[src/rtl/cpu_pkg.sv]
// Shared CPU-wide definitions: default bus widths, the memory arbiter state
// encoding and a small request-qualification helper.
package cpu_pkg;

    localparam int ADDR_WIDTH_DEF = 12;
    localparam int DATA_WIDTH_DEF = 16;
    localparam int TIMEOUT_DEF    = 15;

    typedef enum logic [1:0] {
        IDLE       = 2'd0,
        DATA_BUSY  = 2'd1,
        FETCH_BUSY = 2'd2
    } arb_state_e;

    // A port only competes for the memory while its previous completion is not being presented.
    function automatic logic port_pending(input logic req, input logic ready);
        return req & ~ready;
    endfunction

endpackage

[src/rtl/arb_timeout_cnt.sv]
// Busy-cycle counter for the memory arbiter; expired marks the last cycle in
// which a missing mem_ack is still tolerated.
module arb_timeout_cnt
    import cpu_pkg::*;
#(
    parameter int TIMEOUT = TIMEOUT_DEF
) (
    input  logic clk,
    input  logic reset,
    input  logic clear,
    input  logic enable,
    output logic expired
);

    localparam int            CW   = (TIMEOUT < 2) ? 1 : $clog2(TIMEOUT);
    localparam logic [CW-1:0] LAST = CW'(TIMEOUT - 1);
    localparam logic [CW-1:0] ONE  = CW'(1);

    logic [CW-1:0] cnt_r;

    // Count busy cycles; holds at the last value because the arbiter leaves the busy state there.
    always_ff @(posedge clk or posedge reset) begin
        if (reset) begin
            cnt_r <= '0;
        end else if (clear) begin
            cnt_r <= '0;
        end else if (enable && (cnt_r != LAST)) begin
            cnt_r <= cnt_r + ONE;
        end else begin
            cnt_r <= cnt_r;
        end
    end

    assign expired = (cnt_r == LAST);

endmodule

[src/rtl/mem_arbiter.sv]
// Arbiter sharing one single-ported memory between instruction fetch and the
// MEM-stage data port; data wins ties, each access is bounded by a timeout.
module mem_arbiter
    import cpu_pkg::*;
#(
    parameter int ADDR_WIDTH = ADDR_WIDTH_DEF,
    parameter int DATA_WIDTH = DATA_WIDTH_DEF,
    parameter int TIMEOUT    = TIMEOUT_DEF
) (
    input  logic                  clk,
    input  logic                  reset,
    input  logic                  if_req,
    input  logic [ADDR_WIDTH-1:0] if_addr,
    output logic [DATA_WIDTH-1:0] if_rdata,
    output logic                  if_ready,
    input  logic                  dm_read,
    input  logic                  dm_write,
    input  logic [ADDR_WIDTH-1:0] dm_addr,
    input  logic [DATA_WIDTH-1:0] dm_wdata,
    output logic [DATA_WIDTH-1:0] dm_rdata,
    output logic                  dm_ready,
    output logic                  mem_req,
    output logic                  mem_we,
    output logic [ADDR_WIDTH-1:0] mem_addr,
    output logic [DATA_WIDTH-1:0] mem_wdata,
    input  logic [DATA_WIDTH-1:0] mem_rdata,
    input  logic                  mem_ack,
    output logic                  stall_if,
    output logic                  stall_mem,
    output logic                  bus_err,
    output logic                  rw_conflict
);

    arb_state_e            state_r, state_nxt_s;
    logic                  mem_req_r, mem_req_nxt_s;
    logic                  mem_we_r, mem_we_nxt_s;
    logic [ADDR_WIDTH-1:0] mem_addr_r, mem_addr_nxt_s;
    logic [DATA_WIDTH-1:0] mem_wdata_r, mem_wdata_nxt_s;
    logic [DATA_WIDTH-1:0] if_rdata_r, if_rdata_nxt_s;
    logic [DATA_WIDTH-1:0] dm_rdata_r, dm_rdata_nxt_s;
    logic                  if_ready_r, if_ready_nxt_s;
    logic                  dm_ready_r, dm_ready_nxt_s;
    logic                  bus_err_r, bus_err_nxt_s;
    logic                  rw_conflict_r, rw_conflict_nxt_s;

    logic data_pend_s;
    logic fetch_pend_s;
    logic cnt_clear_s;
    logic cnt_enable_s;
    logic expired_s;

    assign data_pend_s  = port_pending(dm_read | dm_write, dm_ready_r);
    assign fetch_pend_s = port_pending(if_req, if_ready_r);
    assign cnt_clear_s  = (state_r == IDLE);
    assign cnt_enable_s = (state_r != IDLE) & ~mem_ack;

    arb_timeout_cnt #(
        .TIMEOUT (TIMEOUT)
    ) u_timeout_cnt (
        .clk     (clk),
        .reset   (reset),
        .clear   (cnt_clear_s),
        .enable  (cnt_enable_s),
        .expired (expired_s)
    );

    // Next-state and next registered-output logic for the arbitration FSM.
    always_comb begin
        state_nxt_s       = state_r;
        mem_req_nxt_s     = mem_req_r;
        mem_we_nxt_s      = mem_we_r;
        mem_addr_nxt_s    = mem_addr_r;
        mem_wdata_nxt_s   = mem_wdata_r;
        if_rdata_nxt_s    = if_rdata_r;
        dm_rdata_nxt_s    = dm_rdata_r;
        if_ready_nxt_s    = 1'b0;
        dm_ready_nxt_s    = 1'b0;
        bus_err_nxt_s     = 1'b0;
        rw_conflict_nxt_s = rw_conflict_r | (dm_read & dm_write);
        case (state_r)
            IDLE: begin
                if (data_pend_s) begin
                    // A simultaneous load and store is treated as a store.
                    state_nxt_s     = DATA_BUSY;
                    mem_req_nxt_s   = 1'b1;
                    mem_we_nxt_s    = dm_write;
                    mem_addr_nxt_s  = dm_addr;
                    mem_wdata_nxt_s = dm_write ? dm_wdata : '0;
                end else if (fetch_pend_s) begin
                    state_nxt_s     = FETCH_BUSY;
                    mem_req_nxt_s   = 1'b1;
                    mem_we_nxt_s    = 1'b0;
                    mem_addr_nxt_s  = if_addr;
                    mem_wdata_nxt_s = '0;
                end else begin
                    state_nxt_s = IDLE;
                end
            end
            DATA_BUSY: begin
                if (mem_ack) begin
                    state_nxt_s    = IDLE;
                    mem_req_nxt_s  = 1'b0;
                    mem_we_nxt_s   = 1'b0;
                    dm_ready_nxt_s = 1'b1;
                    if (mem_we_r) begin
                        dm_rdata_nxt_s = dm_rdata_r;
                    end else begin
                        dm_rdata_nxt_s = mem_rdata;
                    end
                end else if (expired_s) begin
                    state_nxt_s    = IDLE;
                    mem_req_nxt_s  = 1'b0;
                    mem_we_nxt_s   = 1'b0;
                    dm_ready_nxt_s = 1'b1;
                    bus_err_nxt_s  = 1'b1;
                    if (mem_we_r) begin
                        dm_rdata_nxt_s = dm_rdata_r;
                    end else begin
                        dm_rdata_nxt_s = '0;
                    end
                end else begin
                    state_nxt_s = DATA_BUSY;
                end
            end
            FETCH_BUSY: begin
                if (mem_ack) begin
                    state_nxt_s    = IDLE;
                    mem_req_nxt_s  = 1'b0;
                    mem_we_nxt_s   = 1'b0;
                    if_ready_nxt_s = 1'b1;
                    if_rdata_nxt_s = mem_rdata;
                end else if (expired_s) begin
                    state_nxt_s    = IDLE;
                    mem_req_nxt_s  = 1'b0;
                    mem_we_nxt_s   = 1'b0;
                    if_ready_nxt_s = 1'b1;
                    bus_err_nxt_s  = 1'b1;
                    if_rdata_nxt_s = '0;
                end else begin
                    state_nxt_s = FETCH_BUSY;
                end
            end
            default: begin
                state_nxt_s   = IDLE;
                mem_req_nxt_s = 1'b0;
                mem_we_nxt_s  = 1'b0;
            end
        endcase
    end

    // State and output registers; reset abandons any access in flight.
    always_ff @(posedge clk or posedge reset) begin
        if (reset) begin
            state_r       <= IDLE;
            mem_req_r     <= 1'b0;
            mem_we_r      <= 1'b0;
            mem_addr_r    <= '0;
            mem_wdata_r   <= '0;
            if_rdata_r    <= '0;
            dm_rdata_r    <= '0;
            if_ready_r    <= 1'b0;
            dm_ready_r    <= 1'b0;
            bus_err_r     <= 1'b0;
            rw_conflict_r <= 1'b0;
        end else begin
            state_r       <= state_nxt_s;
            mem_req_r     <= mem_req_nxt_s;
            mem_we_r      <= mem_we_nxt_s;
            mem_addr_r    <= mem_addr_nxt_s;
            mem_wdata_r   <= mem_wdata_nxt_s;
            if_rdata_r    <= if_rdata_nxt_s;
            dm_rdata_r    <= dm_rdata_nxt_s;
            if_ready_r    <= if_ready_nxt_s;
            dm_ready_r    <= dm_ready_nxt_s;
            bus_err_r     <= bus_err_nxt_s;
            rw_conflict_r <= rw_conflict_nxt_s;
        end
    end

    assign mem_req     = mem_req_r;
    assign mem_we      = mem_we_r;
    assign mem_addr    = mem_addr_r;
    assign mem_wdata   = mem_wdata_r;
    assign if_rdata    = if_rdata_r;
    assign dm_rdata    = dm_rdata_r;
    assign if_ready    = if_ready_r;
    assign dm_ready    = dm_ready_r;
    assign bus_err     = bus_err_r;
    assign rw_conflict = rw_conflict_r;
    assign stall_if    = fetch_pend_s;
    assign stall_mem   = data_pend_s;

endmodule

[config.mk]
export PLATFORM = asap7
export DESIGN_NAME = mem_arbiter
export DESIGN_NICKNAME = d
export VERILOG_FILES = /design/src/rtl/cpu_pkg.sv /design/src/rtl/arb_timeout_cnt.sv /design/src/rtl/mem_arbiter.sv
export SDC_FILE = /design/constraint.sdc
export NUM_CORES = 1
export LEC_CHECK = 0
export CAP_MARGIN = 20
export CORE_MARGIN = 1.2
export CORE_UTILIZATION = 45
export CORNER = TC
export DETAILED_ROUTE_END_ITERATION = 8
export DONT_BUFFER_PORTS = 1
export HOLD_SLACK_MARGIN = 5.0
export PLACE_DENSITY_LB_ADDON = 0.25
export RECOVER_POWER = 25
export SYNTH_ARGS = -nofsm -noshare
export SYNTH_HDL_FRONTEND = slang
export SYNTH_HIERARCHICAL = 1
export SYNTH_MINIMUM_KEEP_SIZE = 0
export SYNTH_SLANG_ARGS = --single-unit
[constraint.sdc]
# times in ps, capacitances in fF
create_clock -name clk -period 270 [get_ports clk]
set_input_delay 40.5 -clock clk [delete_from_list [all_inputs] [get_ports clk]]
set_output_delay 40.5 -clock clk [all_outputs]
set_load 0.5 [all_outputs]
==> impl_metrics.csv, run 1 <==
group,metric,value,unit
timing,maxSlewViolCount,0,
logic_synthesis,syn-cell-area,47.7,um^2
job,max_cap_viol_count,0,
clocking,htree_levels,3,
die,start_util,46.7,%
timing,holdWs,10.2,ps
cells_and_area,stdcell_area,63.3,um^2
setup_path,crit_type,"flop to flop",
route,drt_iter0_drc,82,
logic_synthesis,yosys.area.top_type,"DFFASRHQNx1",
route,ant_nets,0,
clocking,cts.clk_slew.worst_paths,39,ps
setup_path,crit_path_end_kind,"flop",
setup_path,reg2reg_depth,6,
timing,period_needed,266,ps
logic_synthesis,synth_flop_cell,"DFFASRHQNx1",
route,wirelength,1190,um
cells_and_area,final_common_cell,"BUFx2",
clocking,cts_tree,"done",
cells_and_area,final_cells,586,
setup_path,cp_slowest_cell,"OR4x2",
setup_path,critPathRequiredTime,330,ps
setup_path,cp.arrival,326,ps
global_routing,grt_max_degree,41,
logic_synthesis,synth_cell_type_count,31,
route,first_pass_iters,4,
cells_and_area,area_growth,32.7,%
setup_path,critPathTopFamily,"simple AND/OR/NAND/NOR gates",
timing,slew_headroom,41.3,%
logic_synthesis,synth_seq_cells,72,
setup_path,slowest_delay,72,ps
placement,port-buffer-count,0,
route,drc,0,
die,core.rowCount,37,
run_status,outcome,"completed",
placement,place_area,52.5,um^2
setup_path,endpoint,"dm_rdata[4]$_DFFE_PP0P_",
timing,clock.fmax,3.75,GHz
route,via_per_inst,6.75,
clocking,cts_made_buffers,9,
cells_and_area,mostFrequentLayoutCells,"130 x BUFx2, 72 x INVx1, 72 x DFFASRHQNx1, 72 x TIEHIx1, 32 x AO21x1",
timing,skew,5.64,ps
logic_synthesis,synthCells,310,
clocking,cts_sinks,72,
placement,dpl.cell_count,449,
die,core_area,102,um^2
timing,rsz0062_at_grt,"true",
clocking,clock_path_buffers,2,
setup_path,cp_max_fo,16,
cells_and_area,fill_cells,499,
setup_path,worstSetupPathDepth,6,
power_and_ir_drop,total_power,1.39,mW
global_routing,grt_first_pass_wirelength,1830,um
die,io_pins,130,
logic_synthesis,synthArstFlopShare,100,%
setup_path,r2r_end,"dm_rdata[4]$_DFFE_PP0P_",
timing,tightest_slew,188,ps
global_routing,gr-total-overflow,0,
cells_and_area,layout-drive-gt1-share,41.0,%
cells_and_area,post-route-util,62.0,%
setup_path,worstReg2RegStart,"u_timeout_cnt/cnt_r[2]$_DFFE_PP0P_",
placement,gp_congestion,0.560,
timing,fin_crit_sh,98.7,%
power_and_ir_drop,power_density,21900,nW/um^2
clocking,clk_latency,64,ps
route,wl_per_cell,2.03,um
timing,setup_slack,3.63,ps
timing,fin_setup_tns,0,ps
cells_and_area,finalNetCount,569,
logic_synthesis,seq_area_frac_synth,57.3,%
die,die_w,12.7,um
global_routing,grt_pass1_vias,3665,
clocking,cts_root_buffer,"BUFx2",
setup_path,r2r_slack,4,ps
global_routing,grt_use_total,8.78,%
timing,finalSetupViolCount,0,
setup_path,crit_buf_inv,1,
logic_synthesis,yosysWarningCount,33,
worst_hold_path,hold_class,"input port to flop",
setup_path,path_cells,"OR3x1, OR2x2, INVx2, NOR2x2, OR4x2, AO21x1",
die,dieArea,161,um^2
setup_path,setup.worst_path.start,"u_timeout_cnt/cnt_r[2]$_DFFE_PP0P_",
setup_path,start_kind,"flop",
power_and_ir_drop,leakagePower,39.5,nW
placement,dp_hpwl,788,um
route,vias,3954,
logic_synthesis,ys_top_cells_by_area,"DFFASRHQNx1 57%, INVx1 6.6%, AO21x1 5.9%",
timing,finalHoldViolations,0,
logic_synthesis,yosysTopAreaCellShare,57.3,%
logic_synthesis,synth.avg_cell_area,0.154,um^2
power_and_ir_drop,irDropWorstVdd,6870,uV
cells_and_area,diodes,0,
placement,dp_slack,13.9,ps
die,die_y,12.7,um
-- layer usage --
metal  share of wire [%]  wire length [um]  track usage (%)
M2                    32               380             18.3
M3                    47               566             16.6
M4                    13               157             3.86
M5                   7.3                87             4.68
M6                     0                 0                0
M7                     0                 0                0
-- cells by family (layout without fill, tap and decap cells) --
logic type | Yosys count | after routing | share of synthesized area [%]
other | 2 | 72 | 0.184
xor gates and xnor gates | 1 | 1 | 0.336
DFF | 72 | 72 | 57.3
and+or+nand+nor | 40 | 40 | 8.96
AOI/OAI and AO/OA | 97 | 97 | 22.3
buffers and inverters | 98 | 230 | 10.9
-- worst reg2reg max path, delay by kind of cell, from the launching register on --
| kind | cells | stage delay [ps] |
|---|---|---|
| compound gates | 1 | 34 |
| simple gates | 4 | 148 |
| buf+inv | 1 | 12 |
| flops | 1 | 68 |
-- synth_stat cells, types with 2 or more instances --
master / count
OR3x1: 2
INVx1: 72
OA21x2: 15
BUFx3: 5
NAND2x1: 2
BUFx2: 11
AND5x1: 18
NOR2x1: 4
AO21x1: 32
AO32x2: 10
DFFASRHQNx1: 72
INVx2: 6
TIEHIx1: 2
BUFx6f: 2
AO32x1: 24
OA22x2: 12
AND2x2: 3
AND3x1: 3
AO21x2: 2
NAND2x2: 2
-- power breakdown --
part           total [mW]  internal [mW]  leakage, nW  switching, mW
Combinational       0.606          0.292         25.2          0.314
Clock               0.227          0.114         2.33          0.114
Sequential          0.552          0.503         12.0         0.0491
-- layout make-up --
class	instances	area (um^2)	area share, %
multi-input combinational	138	15.2	24.0
timing repair buffer	134	9.96	15.7
clock buffer	14	1.68	2.65
clock inverter	2	0.160	0.254
tie	72	3.15	4.98
tap	74	2.16	3.41
inverter	80	3.67	5.81
sequential	72	27.3	43.1
-- registers in the layout (all words and copies together), names as in the netlist --
| signal | count |
|---|---|
| dm_ready | 1 |
| if_rdata | 16 |
| rw_conflict | 1 |
| dm_rdata | 16 |
| mem_addr | 12 |
| mem_req | 1 |
| mem_wdata | 16 |
| mem_we | 1 |
| u_timeout_cnt/cnt_r | 4 |
| if_ready | 1 |
| state_r | 2 |
| bus_err | 1 |
-- how the worst min path moves through the flow --
| stage | from | endpoint | slack (ps) | cells after the start |
|---|---|---|---|---|
| after detailed placement | reset | u_timeout_cnt/cnt_r[0]$_DFFE_PP0P_ | 29 | 1 |
| final | mem_rdata[7] | if_rdata[7]$_DFFE_PP0P_ | 10 | 3 |
| after CTS | dm_wdata[9] | mem_wdata[9]$_DFFE_PP0P_ | 3 | 3 |
| after floorplan | reset | u_timeout_cnt/cnt_r[0]$_DFFE_PP0P_ | 28 | 1 |
| after global routing | mem_rdata[15] | if_rdata[15]$_DFFE_PP0P_ | 5 | 3 |
| after global placement | reset | u_timeout_cnt/cnt_r[0]$_DFFE_PP0P_ | 29 | 1 |
-- timing repair --
action / CTS / global route
hold endpoints to repair: 138 / 17
hold buffers: 101 / 18
gates resized for setup: 0 / 2
setup buffers: 0 / 2
endpoints found under the setup margin: 0 / 15
No activity file was read; power rests on OpenSTA's default activity.
==> inputs of run 2 (changes only) <==
- CORE_ASPECT_RATIO: unset -> 0.75
- SETUP_SLACK_MARGIN: unset -> 40.0
==> impl_metrics.csv, run 2 (synthesis gave the netlist of run 1 again) <==
group,metric,value,unit
cells_and_area,final_common_cell,"BUFx2",
timing,tightest_slew,261,ps
timing,fin_setup_tns,0,ps
setup_path,setup.worst_path.start,"u_timeout_cnt/cnt_r[1]$_DFFE_PP0P_",
power_and_ir_drop,leakagePower,39.8,nW
setup_path,cp_slowest_cell,"DFFASRHQNx1",
timing,period_needed,250,ps
setup_path,endpoint,"dm_rdata[14]$_DFFE_PP0P_",
setup_path,r2r_end,"dm_rdata[14]$_DFFE_PP0P_",
global_routing,gr-total-overflow,0,
power_and_ir_drop,power_density,21500,nW/um^2
clocking,htree_levels,3,
cells_and_area,mostFrequentLayoutCells,"100 x BUFx2, 72 x INVx1, 72 x DFFASRHQNx1, 72 x TIEHIx1, 32 x AO21x1",
worst_hold_path,hold_class,"input port to flop",
global_routing,grt_max_degree,58,
route,via_per_inst,6.95,
clocking,clock_path_buffers,2,
setup_path,worstReg2RegStart,"u_timeout_cnt/cnt_r[1]$_DFFE_PP0P_",
timing,skew,3.91,ps
cells_and_area,final_cells,565,
setup_path,cp.arrival,307,ps
cells_and_area,layout-drive-gt1-share,39.5,%
placement,dp_hpwl,781,um
setup_path,crit_type,"flop to flop",
timing,maxSlewViolCount,0,
cells_and_area,seq_area,27.3,um^2
timing,fin_crit_sh,92.7,%
route,ant_nets,0,
route,wl_per_cell,2.08,um
placement,port-buffer-count,0,
route,first_pass_iters,4,
timing,rsz0062_at_grt,"true",
die,dieArea,162,um^2
timing,holdWs,8.54,ps
global_routing,grt_use_total,8.72,%
global_routing,grt_first_pass_wirelength,1790,um
run_status,outcome,"completed",
clocking,cts_tree,"done",
timing,clock.fmax,4.00,GHz
cells_and_area,fill_cells,532,
setup_path,cp_max_fo,8,
route,drc,0,
die,io_pins,130,
cells_and_area,diodes,0,
die,die_y,11.3,um
setup_path,crit_path_end_kind,"flop",
die,die_w,14.3,um
placement,gp_congestion,0.554,
setup_path,start_kind,"flop",
timing,finalHoldViolations,0,
route,drt_iter0_drc,80,
cells_and_area,multi_input_area,15.7,um^2
route,wirelength,1180,um
die,start_util,46.6,%
placement,dpl.cell_count,437,
clocking,clk_latency,63,ps
setup_path,slowest_delay,63,ps
setup_path,reg2reg_depth,6,
setup_path,r2r_slack,20,ps
setup_path,path_cells,"OR3x1, OR2x2, INVx2, NOR2x2, OR4x2, AO21x1",
clocking,cts_made_buffers,9,
cells_and_area,area_growth,31.3,%
setup_path,critPathRequiredTime,327,ps
route,vias,3925,
die,core_area,102,um^2
clocking,cts_root_buffer,"BUFx4",
power_and_ir_drop,irDropWorstVdd,5270,uV
cells_and_area,finalNetCount,559,
clocking,cts_sinks,72,
clocking,cts.clk_slew.worst_paths,23,ps
global_routing,grt_pass1_vias,3664,
die,core.rowCount,32,
timing,finalSetupViolCount,0,
timing,slew_headroom,18.3,%
job,max_cap_viol_count,0,
==> run 2: cell types whose count changed in the layout (fill, tap and decap cells not counted), sizes merged <==
| cell | before | now |
|---|---|---|
| OR4 | 2 | 3 |
| BUF | 148 | 132 |
| OR3 | 3 | 5 |
| INV | 82 | 84 |
==> run 2: final cells by class <==
type	instances	area share, %
Tie cell	72	5.03
Timing Repair Buffer	120	14.4
Clock buffer	12	2.45
Multi-Input combinational cell	141	25.1
Inverter	80	5.89
Tap cell	64	2.98
Timing Repair inverter	1	0.0699
Clock inverter	3	0.419
Sequential cell	72	43.6
==> run 2: metal layers <==
metal  global-route usage, %  routed length (um)
M7                         0                   0
M3                      17.2                 541
M5                      3.63                  93
M4                      4.20                 147
M6                         0                   0
M2                      18.0                 394
==> run 2: worst max-delay path: cells and delay by family, from the launching register on <==
family	cells	cell delay [ps]
AND/OR/NAND/NOR	4	139
buffers and inverters	1	11
AO/OA/AOI/OAI	1	30
flip-flops	1	63
==> run 2: how the worst min path moves through the flow <==
stage	cells past startpoint	end	startpoint	slack (ps)
final	3	state_r[1]$_DFF_PP0_	if_req	9
after global routing	3	state_r[1]$_DFF_PP0_	if_req	5
after CTS	4	u_timeout_cnt/cnt_r[3]$_DFFE_PP0P_	reset	7
after detailed placement	1	u_timeout_cnt/cnt_r[3]$_DFFE_PP0P_	reset	29
after global placement	1	u_timeout_cnt/cnt_r[1]$_DFFE_PP0P_	reset	30
after floorplan	1	u_timeout_cnt/cnt_r[0]$_DFFE_PP0P_	reset	28
==> run 2: through the flow <==
step	instance area, um^2	worst slack (ps)	util (%)	power [mW]
floorplan	51.1	9.06	-	1.02
global placement	52.3	20.8	51.2	1.07
detailed placement	52.3	18.6	51.2	1.08
CTS	62.0	24.4	60.7	1.34
global route	62.6	13.6	61.3	1.39
finish	62.6	19.8	61.3	1.34
==> run 2: timing repair <==
item / CTS / global route
endpoints found under the hold margin: 80 / 0
gates cloned: 4 / 0
pin swaps: 3 / 13
setup buffers: 3 / 6
setup endpoints to repair: 52 / 53
resized for setup: 2 / 3
hold buffers: 100 / 0
==> run 2: report_power, final <==
part	leakage, nW	internal (mW)	total, mW	switching, mW
sequential	12.0	0.505	0.553	0.0483
combinational	25.5	0.257	0.566	0.309
clock	2.30	0.112	0.224	0.112
total	39.8	0.873	1.34	0.470
==> inputs of run 3 (changes only) <==
==> constraint.sdc (replaced) <==
# times in ps, capacitances in fF
create_clock -name clk -period 270 [get_ports clk]
set_input_delay 54 -clock clk [delete_from_list [all_inputs] [get_ports clk]]
set_output_delay 54 -clock clk [all_outputs]
set_load 0.5 [all_outputs]
==> impl_metrics.csv, run 3 (synthesis gave the netlist of run 1 again) <==
group,metric,value,unit
global_routing,gr-total-overflow,0,
timing,fin_setup_tns,0,ps
timing,finalSetupViolCount,0,
setup_path,r2r_end,"dm_rdata[13]$_DFFE_PP0P_",
cells_and_area,layout-drive-gt1-share,31.8,%
power_and_ir_drop,pwr-share-comb,41.4,%
power_and_ir_drop,leakagePower,35.8,nW
clocking,cts_made_buffers,9,
global_routing,grt_max_degree,31,
timing,rsz0062_at_grt,"true",
setup_path,crit_path_end_kind,"flop",
power_and_ir_drop,power_frac_clock,16.8,%
global_routing,grt_first_pass_wirelength,1740,um
die,core.rowCount,32,
placement,port-buffer-count,0,
placement,gp_congestion,0.549,
route,first_pass_iters,4,
cells_and_area,mostFrequentLayoutCells,"72 x INVx1, 72 x DFFASRHQNx1, 72 x TIEHIx1",
setup_path,reg2reg_depth,6,
setup_path,worstReg2RegStart,"u_timeout_cnt/cnt_r[2]$_DFFE_PP0P_",
route,wirelength,1150,um
global_routing,grt_pass1_vias,3364,
placement,place_area,52.5,um^2
route,ant_nets,0,
setup_path,crit_type,"flop to flop",
timing,period_needed,248,ps
power_and_ir_drop,swShare,34.8,%
clocking,clock_path_buffers,2,
power_and_ir_drop,pwr-share-seq,41.8,%
clocking,cts_tree,"done",
global_routing,grt_use_total,8.58,%
route,vias,3572,
timing,fin_crit_sh,91.9,%
placement,dp_hpwl,807,um
route,drt_iter0_drc,67,
job,max_cap_viol_count,0,
die,start_util,46.6,%
die,dieArea,162,um^2
run_status,outcome,"completed",
die,core_area,102,um^2
die,die_y,11.3,um
setup_path,cp.arrival,304,ps
timing,finalHoldViolations,0,
timing,holdWs,6.28,ps
timing,clock.fmax,4.03,GHz
route,wl_per_cell,2.27,um
timing,maxSlewViolCount,0,
setup_path,start_kind,"flop",
timing,tightest_slew,262,ps
route,via_per_inst,7.05,
die,io_pins,130,
clocking,cts.clk_slew.worst_paths,22,ps
route,drc,0,
setup_path,r2r_slack,22,ps
worst_hold_path,hold_class,"input port to asynchronous set/reset pin",
clocking,cts_sinks,72,
setup_path,critPathRequiredTime,326,ps
clocking,clk_latency,62,ps
power_and_ir_drop,irDropWorstVdd,4310,uV
cells_and_area,stdcell_area,58.4,um^2
cells_and_area,finalNetCount,501,
timing,skew,3.70,ps
power_and_ir_drop,intPower,0.862,mW
timing,slew_headroom,18.1,%
cells_and_area,area_growth,22.5,%
die,die_w,14.3,um
clocking,cts_root_buffer,"BUFx4",
setup_path,cp_max_fo,8,
power_and_ir_drop,p_sw,0.461,mW
clocking,htree_levels,3,
cells_and_area,diodes,0,
power_and_ir_drop,power_density,22700,nW/um^2
run 3: power groups by stage:
stage | registers [mW] | logic, mW | clock network [mW]
after global placement | 0.562 | 0.511 | 0
after CTS | 0.553 | 0.548 | 0.226
after floorplan | 0.564 | 0.459 | 0
after global routing | 0.560 | 0.582 | 0.235
final | 0.553 | 0.548 | 0.223
after detailed placement | 0.564 | 0.518 | 0
run 3: routing by layer:
layer | GRT usage (%) | wire [um] | vias to the layer above
M1 | - | - | 1266
M2 | 17.3 | 376 | 1879
M3 | 17.2 | 528 | 332
M4 | 4.36 | 150 | 95
M5 | 3.42 | 95 | 0
M6 | 0 | 0 | 0
M7 | 0 | 0 | -
run 3: area by class of cell:
type,count,area (um^2)
Clock buffer,12,1.53
Clock inverter,3,0.262
Fill cell,543,43.8
Inverter,80,3.70
Multi-Input combinational cell,140,15.6
Sequential cell,72,27.3
Tap cell,64,1.87
Tie cell,72,3.15
Timing Repair Buffer,63,4.90
Timing Repair inverter,1,0.0437
run 3: how the worst max path moves through the flow:
stage                                       start                  endpoint  slack [ps]
2_1_floorplan  u_timeout_cnt/cnt_r[2]$_DFFE_PP0P_   dm_rdata[0]$_DFFE_PP0P_           9
3_3_place_gp   u_timeout_cnt/cnt_r[3]$_DFFE_PP0P_  dm_rdata[10]$_DFFE_PP0P_          21
3_5_place_dp   u_timeout_cnt/cnt_r[1]$_DFFE_PP0P_   dm_rdata[9]$_DFFE_PP0P_          18
4_1_cts        u_timeout_cnt/cnt_r[3]$_DFFE_PP0P_  dm_rdata[13]$_DFFE_PP0P_          25
5_1_grt        u_timeout_cnt/cnt_r[2]$_DFFE_PP0P_  dm_rdata[13]$_DFFE_PP0P_          17
6_report       u_timeout_cnt/cnt_r[2]$_DFFE_PP0P_  dm_rdata[13]$_DFFE_PP0P_          22
run 3: critical path, stage by stage, from the launching register on:
cell and delay [ps]:
DFFASRHQNx1 65, OR3x1 36, OR2x2 26, INVx2 11, NOR2x2 15, OR4x2 61
AO21x1 28
run 3: repair_timing:
item                                   4_1_cts  5_1_grt
resized for setup                            3        2
gates cloned                                 3        0
setup endpoints to repair                   52       40
endpoints found under the hold margin       66        3
setup buffers                                7        3
hold buffers                                37        3
pin swaps                                    9       10
run 3: per-stage QoR:
step	setup WS [ps]	std cells	total power, mW	utilization [%]
finish	21.8	507	1.32	57.1
global route	16.8	507	1.38	57.1
CTS	25.1	501	1.33	56.7
detailed placement	17.9	439	1.08	51.3
global placement	21.1	439	1.07	51.3
floorplan	9.06	380	1.02	-
